**config.mk**
```make
export PLATFORM = asap7
export DESIGN_NAME = adder_array_ctrl_flat
export DESIGN_NICKNAME = d
export VERILOG_FILES = /design/src/rtl/adder_array_ctrl_if.sv /design/src/rtl/adder_array_ctrl.sv /design/src/flat_wrapper.sv
export SDC_FILE = /design/constraint.sdc
export NUM_CORES = 1
export LEC_CHECK = 0
export BUFFER_PORTS_ARGS = -buffer_cell BUFx4_ASAP7_75t_R
export CAP_MARGIN = 15
export CORE_ASPECT_RATIO = 0.7
export CORE_MARGIN = 1
export CORE_UTILIZATION = 53
export CORNER = WC
export DETAILED_ROUTE_END_ITERATION = 12
export HOLD_SLACK_MARGIN = 8.0
export PLACE_DENSITY = 0.79
export SLEW_MARGIN = 25
export SYNTH_ARGS = -nofsm -noshare
export SYNTH_HDL_FRONTEND = slang
export SYNTH_SLANG_ARGS = --single-unit
```
**constraint.sdc**
```tcl
# times in ps, capacitances in fF
create_clock -name clk -period 1720 [get_ports clk]
set_clock_uncertainty 15 [all_clocks]
set_input_delay 172 -clock clk [delete_from_list [all_inputs] [get_ports clk]]
set_output_delay 172 -clock clk [all_outputs]
set_load 5 [all_outputs]
```
**src/rtl/adder_array_ctrl_if.sv**
```systemverilog
// rtl/adder_array_ctrl_if.sv - request, response and adder-array signal bundle for adder_array_ctrl
interface adder_array_ctrl_if;
  logic        req_valid;
  logic        req_ready;
  logic [1:0]  req_mode;
  logic [1:0]  req_lane;
  logic [31:0] req_a0, req_a1, req_a2, req_a3;
  logic [31:0] req_b0, req_b1, req_b2, req_b3;
  logic [2:0]  aa_cmd;
  logic [31:0] aa_ain0, aa_ain1, aa_ain2, aa_ain3;
  logic [31:0] aa_bin0, aa_bin1, aa_bin2, aa_bin3;
  logic [31:0] aa_dout0, aa_dout1, aa_dout2, aa_dout3;
  logic [3:0]  aa_ovf;
  logic        rsp_valid;
  logic        rsp_ready;
  logic [31:0] rsp_d0, rsp_d1, rsp_d2, rsp_d3;
  logic [3:0]  rsp_ovf;
  logic        rsp_err;

  modport slave (
    input  req_valid, req_mode, req_lane,
    input  req_a0, req_a1, req_a2, req_a3, req_b0, req_b1, req_b2, req_b3,
    output req_ready,
    output aa_cmd, aa_ain0, aa_ain1, aa_ain2, aa_ain3, aa_bin0, aa_bin1, aa_bin2, aa_bin3,
    input  aa_dout0, aa_dout1, aa_dout2, aa_dout3, aa_ovf,
    output rsp_valid, rsp_d0, rsp_d1, rsp_d2, rsp_d3, rsp_ovf, rsp_err,
    input  rsp_ready
  );

  modport master (
    output req_valid, req_mode, req_lane,
    output req_a0, req_a1, req_a2, req_a3, req_b0, req_b1, req_b2, req_b3,
    input  req_ready,
    input  aa_cmd, aa_ain0, aa_ain1, aa_ain2, aa_ain3, aa_bin0, aa_bin1, aa_bin2, aa_bin3,
    output aa_dout0, aa_dout1, aa_dout2, aa_dout3, aa_ovf,
    input  rsp_valid, rsp_d0, rsp_d1, rsp_d2, rsp_d3, rsp_ovf, rsp_err,
    output rsp_ready
  );
endinterface

```
**src/rtl/adder_array_ctrl.sv**
```systemverilog
// rtl/adder_array_ctrl.sv - sequences single/parallel/sweep adds on a 4-lane adder array
// Optional: define ADDER_CTRL_SAT_EN to saturate overflowing lanes to 32'hFFFFFFFF.
module adder_array_ctrl #(
  parameter logic [2:0] IDLE_CMD = 3'd7
) (
  input logic          clk,
  input logic          rst,
  adder_array_ctrl_if.slave bus
);
  typedef enum logic [1:0] {IDLE, ISSUE, SWEEP, RESP} state_t;

  state_t      state, state_next;
  logic [1:0]  mode_q, lane_q, cnt_q;
  logic [2:0]  cmd_q, cmd_next;
  logic [31:0] a_q [4];
  logic [31:0] b_q [4];
  logic [31:0] d_q [4];
  logic [3:0]  ovf_q;
  logic        err_q;
  logic [31:0] a_in [4];
  logic [31:0] b_in [4];
  logic [31:0] dout [4];
  logic [31:0] res [4];
  logic        accept;

  assign a_in[0] = bus.req_a0;  assign a_in[1] = bus.req_a1;
  assign a_in[2] = bus.req_a2;  assign a_in[3] = bus.req_a3;
  assign b_in[0] = bus.req_b0;  assign b_in[1] = bus.req_b1;
  assign b_in[2] = bus.req_b2;  assign b_in[3] = bus.req_b3;
  assign dout[0] = bus.aa_dout0; assign dout[1] = bus.aa_dout1;
  assign dout[2] = bus.aa_dout2; assign dout[3] = bus.aa_dout3;

  assign bus.req_ready = (state == IDLE) && !rst;
  assign accept        = bus.req_valid && bus.req_ready;

  always_comb begin
    for (int i = 0; i < 4; i++) begin
`ifdef ADDER_CTRL_SAT_EN
      res[i] = bus.aa_ovf[i] ? 32'hFFFF_FFFF : dout[i];
`else
      res[i] = dout[i];
`endif
    end
  end

  always_ff @(posedge clk or posedge rst) begin
    if (rst) begin
      state <= IDLE;
      cmd_q <= IDLE_CMD;
    end else begin
      state <= state_next;
      cmd_q <= cmd_next;
    end
  end

  // cmd_next is the command the array sees during the state being entered
  always_comb begin
    state_next = state;
    cmd_next   = cmd_q;
    case (state)
      IDLE: begin
        if (accept) begin
          case (bus.req_mode)
            2'd0: begin state_next = ISSUE; cmd_next = {1'b0, bus.req_lane}; end
            2'd1: begin state_next = ISSUE; cmd_next = 3'd4; end
            2'd2: begin state_next = SWEEP; cmd_next = 3'd0; end
            default: begin state_next = RESP; cmd_next = IDLE_CMD; end
          endcase
        end
      end
      ISSUE: begin
        state_next = RESP;
        cmd_next   = IDLE_CMD;
      end
      SWEEP: begin
        if (cnt_q == 2'd3) begin
          state_next = RESP;
          cmd_next   = IDLE_CMD;
        end else begin
          cmd_next = {1'b0, cnt_q + 2'd1};
        end
      end
      RESP: begin
        cmd_next = IDLE_CMD;
        if (bus.rsp_ready) state_next = IDLE;
      end
      default: begin
        state_next = IDLE;
        cmd_next   = IDLE_CMD;
      end
    endcase
  end

  always_ff @(posedge clk or posedge rst) begin
    if (rst) begin
      mode_q <= 2'd0;
      lane_q <= 2'd0;
      cnt_q  <= 2'd0;
      ovf_q  <= 4'd0;
      err_q  <= 1'b0;
      for (int i = 0; i < 4; i++) begin
        a_q[i] <= 32'd0;
        b_q[i] <= 32'd0;
        d_q[i] <= 32'd0;
      end
    end else begin
      case (state)
        IDLE: begin
          if (accept) begin
            mode_q <= bus.req_mode;
            lane_q <= bus.req_lane;
            cnt_q  <= 2'd0;
            ovf_q  <= 4'd0;
            err_q  <= (bus.req_mode == 2'd3);
            for (int i = 0; i < 4; i++) begin
              a_q[i] <= a_in[i];
              b_q[i] <= b_in[i];
              d_q[i] <= 32'd0;
            end
          end
        end
        ISSUE: begin
          for (int i = 0; i < 4; i++) begin
            if (mode_q == 2'd1 || lane_q == 2'(i)) begin
              d_q[i]   <= res[i];
              ovf_q[i] <= bus.aa_ovf[i];
            end
          end
        end
        SWEEP: begin
          d_q[cnt_q]   <= res[cnt_q];
          ovf_q[cnt_q] <= bus.aa_ovf[cnt_q];
          cnt_q        <= cnt_q + 2'd1;
        end
        default: ;
      endcase
    end
  end

  assign bus.aa_cmd  = cmd_q;
  assign bus.aa_ain0 = a_q[0]; assign bus.aa_ain1 = a_q[1];
  assign bus.aa_ain2 = a_q[2]; assign bus.aa_ain3 = a_q[3];
  assign bus.aa_bin0 = b_q[0]; assign bus.aa_bin1 = b_q[1];
  assign bus.aa_bin2 = b_q[2]; assign bus.aa_bin3 = b_q[3];

  assign bus.rsp_valid = (state == RESP);
  assign bus.rsp_d0    = d_q[0];
  assign bus.rsp_d1    = d_q[1];
  assign bus.rsp_d2    = d_q[2];
  assign bus.rsp_d3    = d_q[3];
  assign bus.rsp_ovf   = ovf_q;
  assign bus.rsp_err   = err_q;
endmodule
```
**src/flat_wrapper.sv**
```systemverilog
// flat-port wrapper written by rule: the top's interface ports become plain ports
module adder_array_ctrl_flat 
#(
  parameter logic [2:0] IDLE_CMD = 3'd7
)
  (clk, rst, bus_req_valid, bus_req_mode, bus_req_lane, bus_req_a0, bus_req_a1, bus_req_a2, bus_req_a3, bus_req_b0, bus_req_b1, bus_req_b2, bus_req_b3, bus_req_ready, bus_aa_cmd, bus_aa_ain0, bus_aa_ain1, bus_aa_ain2, bus_aa_ain3, bus_aa_bin0, bus_aa_bin1, bus_aa_bin2, bus_aa_bin3, bus_aa_dout0, bus_aa_dout1, bus_aa_dout2, bus_aa_dout3, bus_aa_ovf, bus_rsp_valid, bus_rsp_d0, bus_rsp_d1, bus_rsp_d2, bus_rsp_d3, bus_rsp_ovf, bus_rsp_err, bus_rsp_ready);
  adder_array_ctrl_if bus_i ();
  input logic clk;
  input logic rst;
  input wire logic [$bits(bus_i.req_valid)-1:0] bus_req_valid;
  input wire logic [$bits(bus_i.req_mode)-1:0] bus_req_mode;
  input wire logic [$bits(bus_i.req_lane)-1:0] bus_req_lane;
  input wire logic [$bits(bus_i.req_a0)-1:0] bus_req_a0;
  input wire logic [$bits(bus_i.req_a1)-1:0] bus_req_a1;
  input wire logic [$bits(bus_i.req_a2)-1:0] bus_req_a2;
  input wire logic [$bits(bus_i.req_a3)-1:0] bus_req_a3;
  input wire logic [$bits(bus_i.req_b0)-1:0] bus_req_b0;
  input wire logic [$bits(bus_i.req_b1)-1:0] bus_req_b1;
  input wire logic [$bits(bus_i.req_b2)-1:0] bus_req_b2;
  input wire logic [$bits(bus_i.req_b3)-1:0] bus_req_b3;
  output wire logic [$bits(bus_i.req_ready)-1:0] bus_req_ready;
  output wire logic [$bits(bus_i.aa_cmd)-1:0] bus_aa_cmd;
  output wire logic [$bits(bus_i.aa_ain0)-1:0] bus_aa_ain0;
  output wire logic [$bits(bus_i.aa_ain1)-1:0] bus_aa_ain1;
  output wire logic [$bits(bus_i.aa_ain2)-1:0] bus_aa_ain2;
  output wire logic [$bits(bus_i.aa_ain3)-1:0] bus_aa_ain3;
  output wire logic [$bits(bus_i.aa_bin0)-1:0] bus_aa_bin0;
  output wire logic [$bits(bus_i.aa_bin1)-1:0] bus_aa_bin1;
  output wire logic [$bits(bus_i.aa_bin2)-1:0] bus_aa_bin2;
  output wire logic [$bits(bus_i.aa_bin3)-1:0] bus_aa_bin3;
  input wire logic [$bits(bus_i.aa_dout0)-1:0] bus_aa_dout0;
  input wire logic [$bits(bus_i.aa_dout1)-1:0] bus_aa_dout1;
  input wire logic [$bits(bus_i.aa_dout2)-1:0] bus_aa_dout2;
  input wire logic [$bits(bus_i.aa_dout3)-1:0] bus_aa_dout3;
  input wire logic [$bits(bus_i.aa_ovf)-1:0] bus_aa_ovf;
  output wire logic [$bits(bus_i.rsp_valid)-1:0] bus_rsp_valid;
  output wire logic [$bits(bus_i.rsp_d0)-1:0] bus_rsp_d0;
  output wire logic [$bits(bus_i.rsp_d1)-1:0] bus_rsp_d1;
  output wire logic [$bits(bus_i.rsp_d2)-1:0] bus_rsp_d2;
  output wire logic [$bits(bus_i.rsp_d3)-1:0] bus_rsp_d3;
  output wire logic [$bits(bus_i.rsp_ovf)-1:0] bus_rsp_ovf;
  output wire logic [$bits(bus_i.rsp_err)-1:0] bus_rsp_err;
  input wire logic [$bits(bus_i.rsp_ready)-1:0] bus_rsp_ready;
  assign bus_i.req_valid = bus_req_valid;
  assign bus_i.req_mode = bus_req_mode;
  assign bus_i.req_lane = bus_req_lane;
  assign bus_i.req_a0 = bus_req_a0;
  assign bus_i.req_a1 = bus_req_a1;
  assign bus_i.req_a2 = bus_req_a2;
  assign bus_i.req_a3 = bus_req_a3;
  assign bus_i.req_b0 = bus_req_b0;
  assign bus_i.req_b1 = bus_req_b1;
  assign bus_i.req_b2 = bus_req_b2;
  assign bus_i.req_b3 = bus_req_b3;
  assign bus_req_ready = bus_i.req_ready;
  assign bus_aa_cmd = bus_i.aa_cmd;
  assign bus_aa_ain0 = bus_i.aa_ain0;
  assign bus_aa_ain1 = bus_i.aa_ain1;
  assign bus_aa_ain2 = bus_i.aa_ain2;
  assign bus_aa_ain3 = bus_i.aa_ain3;
  assign bus_aa_bin0 = bus_i.aa_bin0;
  assign bus_aa_bin1 = bus_i.aa_bin1;
  assign bus_aa_bin2 = bus_i.aa_bin2;
  assign bus_aa_bin3 = bus_i.aa_bin3;
  assign bus_i.aa_dout0 = bus_aa_dout0;
  assign bus_i.aa_dout1 = bus_aa_dout1;
  assign bus_i.aa_dout2 = bus_aa_dout2;
  assign bus_i.aa_dout3 = bus_aa_dout3;
  assign bus_i.aa_ovf = bus_aa_ovf;
  assign bus_rsp_valid = bus_i.rsp_valid;
  assign bus_rsp_d0 = bus_i.rsp_d0;
  assign bus_rsp_d1 = bus_i.rsp_d1;
  assign bus_rsp_d2 = bus_i.rsp_d2;
  assign bus_rsp_d3 = bus_i.rsp_d3;
  assign bus_rsp_ovf = bus_i.rsp_ovf;
  assign bus_rsp_err = bus_i.rsp_err;
  assign bus_i.rsp_ready = bus_rsp_ready;
  adder_array_ctrl #(.IDLE_CMD(IDLE_CMD)) u_core (.clk(clk), .rst(rst), .bus(bus_i));
endmodule
```
==> results of run 1 <==
## registers in the layout, summed over array words and instances (netlist names), 2 cells and up
signal / count
u_core.bus.aa_ain1: 32
u_core.bus.aa_bin0: 32
u_core.cnt_q: 2
u_core.bus.aa_ain0: 32
u_core.bus.aa_ain3: 32
u_core.bus.rsp_d0: 32
u_core.bus.rsp_d2: 32
u_core.state: 2
u_core.mode_q: 2
u_core.lane_q: 2
u_core.bus.aa_bin2: 32
u_core.bus.rsp_ovf: 4
u_core.bus.rsp_d1: 32
u_core.bus.aa_bin1: 32
u_core.bus.aa_cmd: 3
u_core.bus.aa_ain2: 32
u_core.bus.aa_bin3: 32
u_core.bus.rsp_d3: 32
## layout make-up
| type | instances | area, sq um |
|---|---|---|
| Inverter | 405 | 17.9 |
| Clock buffer | 35 | 8.72 |
| Multi-Input combinational cell | 1231 | 143 |
| Timing Repair Buffer | 867 | 95.0 |
| Sequential cell | 400 | 152 |
| Tap cell | 193 | 5.63 |
| Tie cell | 400 | 17.5 |
| Clock inverter | 5 | 0.423 |
| Fill cell | 3038 | 180 |
## cell usage after synthesis, types with 6 or more instances
| master | count | area, sq um |
|---|---|---|
| BUFx12f | 13 | 3.41 |
| BUFx6f | 10 | 1.46 |
| OR2x2 | 291 | 25.5 |
| OAI22x1 | 133 | 19.4 |
| DFFASRHQNx1 | 400 | 152 |
| OA21x2 | 528 | 53.9 |
| OR3x1 | 7 | 0.612 |
| OA211x2 | 6 | 0.700 |
| NAND2x1 | 6 | 0.525 |
| AO211x2 | 135 | 31.5 |
| AO21x1 | 101 | 8.84 |
| INVx1 | 401 | 17.5 |
| BUFx2 | 117 | 8.53 |
| BUFx4f | 12 | 1.40 |
| BUFx3 | 36 | 3.15 |
| AND2x2 | 7 | 0.612 |
## cells by family (layout without fill, tap and decap cells)
family / count (synthesis) / count (layout) / share of synthesized area
AO/OA/AOI/OAI: 908 / 908 / 0.347
buffers and inverters: 593 / 1312 / 0.108
flip-flops: 400 / 400 / 0.458
AND/OR/NAND/NOR: 323 / 323 / 0.0860
other: 1 / 400 / 0.000132
## cells in the final DEF, fill, tap and decap left out, types with 6 or more instances in the layout
cell type / synthesis / routed
AO211x2: 135 / 135
BUFx4: 0 / 790
OA21x2: 528 / 528
AO21x1: 101 / 101
OR2x2: 291 / 291
DFFASRHQNx1: 400 / 400
OR3x1: 7 / 7
BUFx6f: 10 / 14
BUFx8: 0 / 8
BUFx5: 0 / 9
TIEHIx1: 1 / 400
OAI22x1: 133 / 133
OA211x2: 6 / 6
BUFx2: 117 / 17
NAND2x1: 6 / 6
BUFx16f: 0 / 38
AND2x2: 7 / 7
BUFx10: 0 / 14
INVx1: 401 / 399
## layer usage
layer | share of wire | global-route usage | wire, um | vias up
M4 | 0.18 | 0.0943 | 1810 | 668
M3 | 0.43 | 0.283 | 4330 | 2518
M6 | 0.00010 | 0 | 1 | 2
M2 | 0.29 | 0.335 | 2920 | 14100
M1 | - | - | - | 9101
M7 | 0 | 0 | 0 | -
M5 | 0.092 | 0.0835 | 914 | 10
## worst max path at each step
stage	to	start	cells past startpoint	slack [ps]
2_1_floorplan	u_core.bus.aa_ain0[0]	rst	6	132
3_3_place_gp	u_core.bus.aa_ain3[29]	rst	6	902
3_5_place_dp	u_core.bus.aa_ain3[29]	rst	7	960
4_1_cts	u_core.bus.rsp_d3[4]	u_core.state[1]	7	970
5_1_grt	u_core.bus.aa_bin1[17]	u_core.state[1]	10	949
6_report	u_core.bus.aa_ain1[1]	u_core.state[1]	10	965
## per-stage QoR
step,util,hold slack (ps),std cells,power (uW)
floorplan,-,64.1,2624,1090
global placement,0.677,67.0,3449,1300
detailed placement,0.684,68.0,3470,1320
CTS,0.699,67.0,3510,1480
global route,0.710,37.4,3536,1540
finish,0.710,43.2,3536,1500
## power breakdown
group	internal [uW]	switching (uW)	total, uW
sequential	361	50.3	412
clock	83.3	75.5	159
combinational	416	506	926
==> results.sh, run 1 <==
export IMPL_required_ps=1807
export IMPL_cp_slowest_cell="DFFASRHQNx1"
export IMPL_pre_cts_slack_ps=960
export IMPL_max_stage_delay_ps=156
export IMPL_clk_pin_slew_ps=26
export IMPL_firstDrtPassIters=4
export IMPL_critical_path_class="flop to flop"
export IMPL_drtIter0Drc=537
export IMPL_grt_overflow=0
export IMPL_reg2reg_depth=10
export IMPL_crit_buf_inv=6
export IMPL_core_sq_um=620
export IMPL_avgSynthCellArea_sq_um=0.149
export IMPL_postCtsSetupRepairBufs=0
export IMPL_tightest_slew_ps=229
export IMPL_floorplan_initialDensity=0.534
export IMPL_htree_levels=1
export IMPL_setup_violations=0
export IMPL_vdd_drop_max_v=0.00159
export IMPL_hold_violations=0
export IMPL_cts_buffer_depth=3
export IMPL_synth_area_sq_um=331
export IMPL_synth_yosys_warnings=1
export IMPL_path_delay_family="buffers and inverters"
export IMPL_clock_sinks=400
export IMPL_r2r_end="u_core.bus.aa_ain1[1]"
export IMPL_fin_crit_sh=0.439
export IMPL_cts_tree="done"
export IMPL_slew_headroom=0.283
export IMPL_ys_flop_type="DFFASRHQNx1"
export IMPL_grt_total_usage=0.159
export IMPL_r2r_start="u_core.state[1]"
export IMPL_outcome="completed"
export IMPL_postLayoutCellArea_sq_um=440
export IMPL_finalCriticalPeriod_ps=755
export IMPL_rows=77
export IMPL_pin_count=790
export IMPL_arrival_ps=843
export IMPL_yosysUniqueCellTypes=29
export IMPL_finalMaxSlewViolations=0
export IMPL_clk_latency_ps=133
export IMPL_timing_fmax_mhz=1320
export IMPL_clock_root_buffer="BUFx8"
export IMPL_grt_pass1_wl_um=14500
export IMPL_p_leak_uw=5.19
export IMPL_finalSetupTns_ps=0
export IMPL_dp_hpwl_um=7490
export IMPL_area_growth_pct=33.1
export IMPL_dpl_cell_area_sq_um=424
export IMPL_grt_pass1_vias=24400
export IMPL_wire_per_inst_um=2.82
export IMPL_vias=26400
export IMPL_viasPerCell=7.48
export IMPL_worst_path_most_repeated_cell="BUFx16f"
export IMPL_max_cap_viol_count=0
export IMPL_rsz0062_at_grt="false"
export IMPL_cts_resized_gates=0
export IMPL_syn_inst=2225
export IMPL_cp_cell_sequence="NAND2x2, OR3x1, BUFx6f, BUFx16f, BUFx16f, BUFx4, BUFx12, BUFx16f, OR2x2, OA21x2"
export IMPL_wl_um=9970
export IMPL_die_h_um=22.9
export IMPL_final_setup_worst_slack_ps=965
export IMPL_cp_start_kind="flop"
export IMPL_crit_fanout=55
export IMPL_portBuffers=789
export IMPL_synth_seq_cells=400
export IMPL_yosysSeqAreaShare=0.458
export IMPL_min_path_type="input port to asynchronous set/reset pin"
export IMPL_gp_congestion=0.611
export IMPL_async_reset_ff_frac=1.00
export IMPL_diodes=0
export IMPL_cts_buffers=22
export IMPL_power_density_nw_per_um2=3400
export IMPL_grt_max_degree=103
export IMPL_ant_nets=0
export IMPL_finalNetCount=3723
export IMPL_dieWidth_um=31.9
export IMPL_hold_buffers=0
export IMPL_cp_end_kind="flop"
export IMPL_die_area_sq_um=730
export IMPL_r2r_setup_slack_ps=965
export IMPL_drive_above_1_share=0.564
export IMPL_drc=0
(Power assumes the default switching activity.)
==> run 2, diff against run 1 <==
--- a/config.mk
+++ b/config.mk
@@ -5,6 +5,7 @@
 export SDC_FILE = /design/constraint.sdc
 export NUM_CORES = 1
 export LEC_CHECK = 0
+export ABC_AREA = 1
 export BUFFER_PORTS_ARGS = -buffer_cell BUFx4_ASAP7_75t_R
 export CAP_MARGIN = 15
 export CORE_ASPECT_RATIO = 0.7
==> constraint.sdc (replaced) <==
# times in ps, capacitances in fF
create_clock -name clk -period 780 [get_ports clk]
set_clock_uncertainty 15 [all_clocks]
set_input_delay 78 -clock clk [delete_from_list [all_inputs] [get_ports clk]]
set_output_delay 78 -clock clk [all_outputs]
set_load 5 [all_outputs]
==> run 2 against run 1 <==
Against the previous run:
- combinational power increased by 110%
- fmax increased by 17%
- first-iteration DRC count increased by 48%
- cell count increased by 20%
- register-to-register slack got worse by 830 ps
- count of clock-buffer cells in the layout decreased by 4
- core utilization increased by 6.4 points
- die area decreased by 0.88%
- critical path type unchanged
- clock power increased by 120%
- design area increased by 7.1%
==> results.sh, run 2 <==
export IMPL_yosysUniqueCellTypes=23
export IMPL_required_ps=861
export IMPL_cts_resized_gates=0
export IMPL_drc=0
export IMPL_cts_tree="done"
export IMPL_vdd_drop_max_v=0.00417
export IMPL_finalSetupTns_ps=0
export IMPL_vias=31000
export IMPL_multiInputGateArea_sq_um=138
export IMPL_avgSynthCellArea_sq_um=0.132
export IMPL_grt_pass1_vias=28500
export IMPL_die_h_um=22.8
export IMPL_synth_yosys_warnings=1
export IMPL_clock_sinks=400
export IMPL_synth_seq_cells=400
export IMPL_outcome="completed"
export IMPL_p_leak_uw=5.41
export IMPL_fillCellCount=2728
export IMPL_final_common_cell="BUFx4"
export IMPL_floorplan_initialDensity=0.539
export IMPL_slew_headroom=0.242
export IMPL_setup_violations=0
export IMPL_grt_total_usage=0.180
export IMPL_pin_count=790
export IMPL_core_sq_um=608
export IMPL_postLayoutCellArea_sq_um=471
export IMPL_finalCriticalPeriod_ps=643
export IMPL_tightest_slew_ps=243
export IMPL_combPwrFrac=0.627
export IMPL_synth_most_common_cell="INVx1"
export IMPL_synth_top_area_cell="DFFASRHQNx1"
export IMPL_grt_overflow=0
export IMPL_portBuffers=789
export IMPL_firstDrtPassIters=4
export IMPL_placedCellCount=3715
export IMPL_clk_latency_ps=133
export IMPL_fin_crit_sh=0.825
export IMPL_viasPerCell=7.32
export IMPL_htree_levels=1
export IMPL_power_density_nw_per_um2=6680
export IMPL_p_switching_uw=1460
export IMPL_hold_violations=0
export IMPL_min_from="bus_req_a0[3]"
export IMPL_ant_nets=0
export IMPL_cp_cell_sequence="INVx2, NOR2x1, BUFx5, BUFx16f, NAND2x1, AOI21x1, OAI21x1"
export IMPL_seq_area_sq_um=152
export IMPL_grt_max_degree=112
export IMPL_ys_flop_type="DFFASRHQNx1"
export IMPL_r2r_start="u_core.cnt_q[0]"
export IMPL_pwr_share_clk=0.112
export IMPL_holdPathStages=4
export IMPL_cp_start_kind="flop"
export IMPL_crit_fanout=37
export IMPL_synth_area_sq_um=328
export IMPL_most_common_layout_cells="BUFx4 (789), BUFx2 (476), INVx1 (472), DFFASRHQNx1 (400), TIEHIx1 (400)"
export IMPL_dpl_cell_area_sq_um=422
export IMPL_min_to="u_core.bus.aa_ain0[3]"
export IMPL_syn_inst=2477
export IMPL_synthTopCellsByArea="DFFASRHQNx1 (46%), OAI21x1 (9.5%), AO21x1 (8.9%)"
export IMPL_p_sw_frac=0.464
export IMPL_reg2reg_depth=7
export IMPL_p_int_uw=1680
export IMPL_finalNetCount=4433
export IMPL_wire_per_inst_um=2.64
export IMPL_finalNonFillerCells=4244
export IMPL_wl_um=11200
export IMPL_clk_pin_slew_ps=26
export IMPL_rsz0062_at_grt="false"
export IMPL_cts_buffers=22
export IMPL_max_stage_delay_ps=167
export IMPL_die_area_sq_um=723
export IMPL_diodes=0
export IMPL_cts_buffer_depth=3
export IMPL_drtIter0Drc=794
export IMPL_synthTopCellsByCount="INVx1 (474), DFFASRHQNx1 (400), AO21x1 (332), AND3x1 (327), OAI21x1 (268)"
export IMPL_clock_root_buffer="BUFx8"
export IMPL_dieWidth_um=31.7
export IMPL_finalMaxSlewViolations=0
export IMPL_timing_fmax_mhz=1550
export IMPL_final_util=0.775
export IMPL_max_cap_viol_count=0
export IMPL_area_growth_pct=43.9
export IMPL_cp_slowest_cell="DFFASRHQNx1"
export IMPL_cp_end_kind="flop"
export IMPL_synthDominantCellAreaShare=0.463
export IMPL_drive_above_1_share=0.360
export IMPL_async_reset_ff_frac=1.00
export IMPL_gp_congestion=0.607
export IMPL_yosysSeqAreaShare=0.463
export IMPL_rows=76
export IMPL_grt_pass1_wl_um=16400
export IMPL_dp_hpwl_um=7730
export IMPL_critical_path_class="flop to flop"
export IMPL_r2r_end="u_core.bus.rsp_d2[23]"
export IMPL_holdWs_ps=14.0
export IMPL_r2r_setup_slack_ps=137
export IMPL_arrival_ps=725
export IMPL_min_path_type="input port to flop"
export IMPL_seqPwrFrac=0.261
[run 2: changes by cell type after synthesis, sizes merged, moves of 131 or more]
cell / before / now
AOI21: 0 / 168
OAI21: 3 / 268
OA21: 528 / 66
NAND2: 7 / 146
OAI22: 133 / 2
AND3: 3 / 327
AO21: 102 / 332
OR2: 291 / 0
AO211: 135 / 0
[run 2: what timing repair did]
| item | 4_1_cts | 5_1_grt |
|---|---|---|
| setup buffers | 0 | 0 |
| hold endpoints to repair | 468 | 16 |
| hold buffers | 452 | 16 |
[run 2: how the worst max path moves through the flow]
stage                     from                     to  slack (ps)  cells past startpoint
6_report       u_core.cnt_q[0]  u_core.bus.rsp_d2[23]         137                      7
5_1_grt        u_core.cnt_q[0]  u_core.bus.rsp_d2[23]         123                      7
4_1_cts        u_core.cnt_q[0]   u_core.bus.rsp_d2[9]         153                      6
3_5_place_dp   u_core.cnt_q[0]   u_core.bus.rsp_d2[9]         163                      6
3_3_place_gp   u_core.cnt_q[0]  u_core.bus.rsp_d2[21]         176                      6
2_1_floorplan              rst  u_core.bus.rsp_d0[23]           2                      6
[run 2: critical path: cells and delay by family, from the launching register on]
family          cells  cell delay [ps]
buf+inv             3              270
flops               1              167
simple gates        2               78
compound gates      2               42
[run 2: layout make-up]
class	count	area share
sequential	400	0.322
multi-input combinational	1406	0.294
timing repair buffer	1331	0.271
inverter	476	0.0452
tie	400	0.0371
clock buffer	31	0.0175
tap	191	0.0118
clock inverter	9	0.00217
[run 2: kinds of logic (layout without fill, tap and decap cells)]
kind of cell,Yosys count,in the layout,synth area share
AO/OA/AOI/OAI,836,836,0.265
other,1,400,0.000134
flip-flops,400,400,0.463
buffers and inverters,670,1847,0.114
AND/OR/NAND/NOR,570,570,0.157
[run 2: power groups by stage]
| stage | logic [uW] | clock network, uW | registers (uW) |
|---|---|---|---|
| after floorplan | 1390 | 0 | 814 |
| final | 1970 | 353 | 822 |
| after global placement | 1850 | 0 | 825 |
| after CTS | 1920 | 351 | 819 |
| after global routing | 2030 | 365 | 831 |
| after detailed placement | 1880 | 0 | 828 |
[run 2: layer usage]
metal	up-vias	track usage	wire, um
M6	2	0	2
M5	8	0.0749	832
M3	3340	0.369	5480
M1	10700	-	-
M4	702	0.0879	1980
M7	-	0	2
M2	16300	0.354	2900
[run 2: metrics by stage]
| stage | setup WS [ps] | power [uW] |
|---|---|---|
| 2_1_floorplan | 2.44 | 2200 |
| 3_3_place_gp | 176 | 2680 |
| 3_5_place_dp | 163 | 2710 |
| 4_1_cts | 153 | 3090 |
| 5_1_grt | 123 | 3230 |
| 6_report | 137 | 3150 |
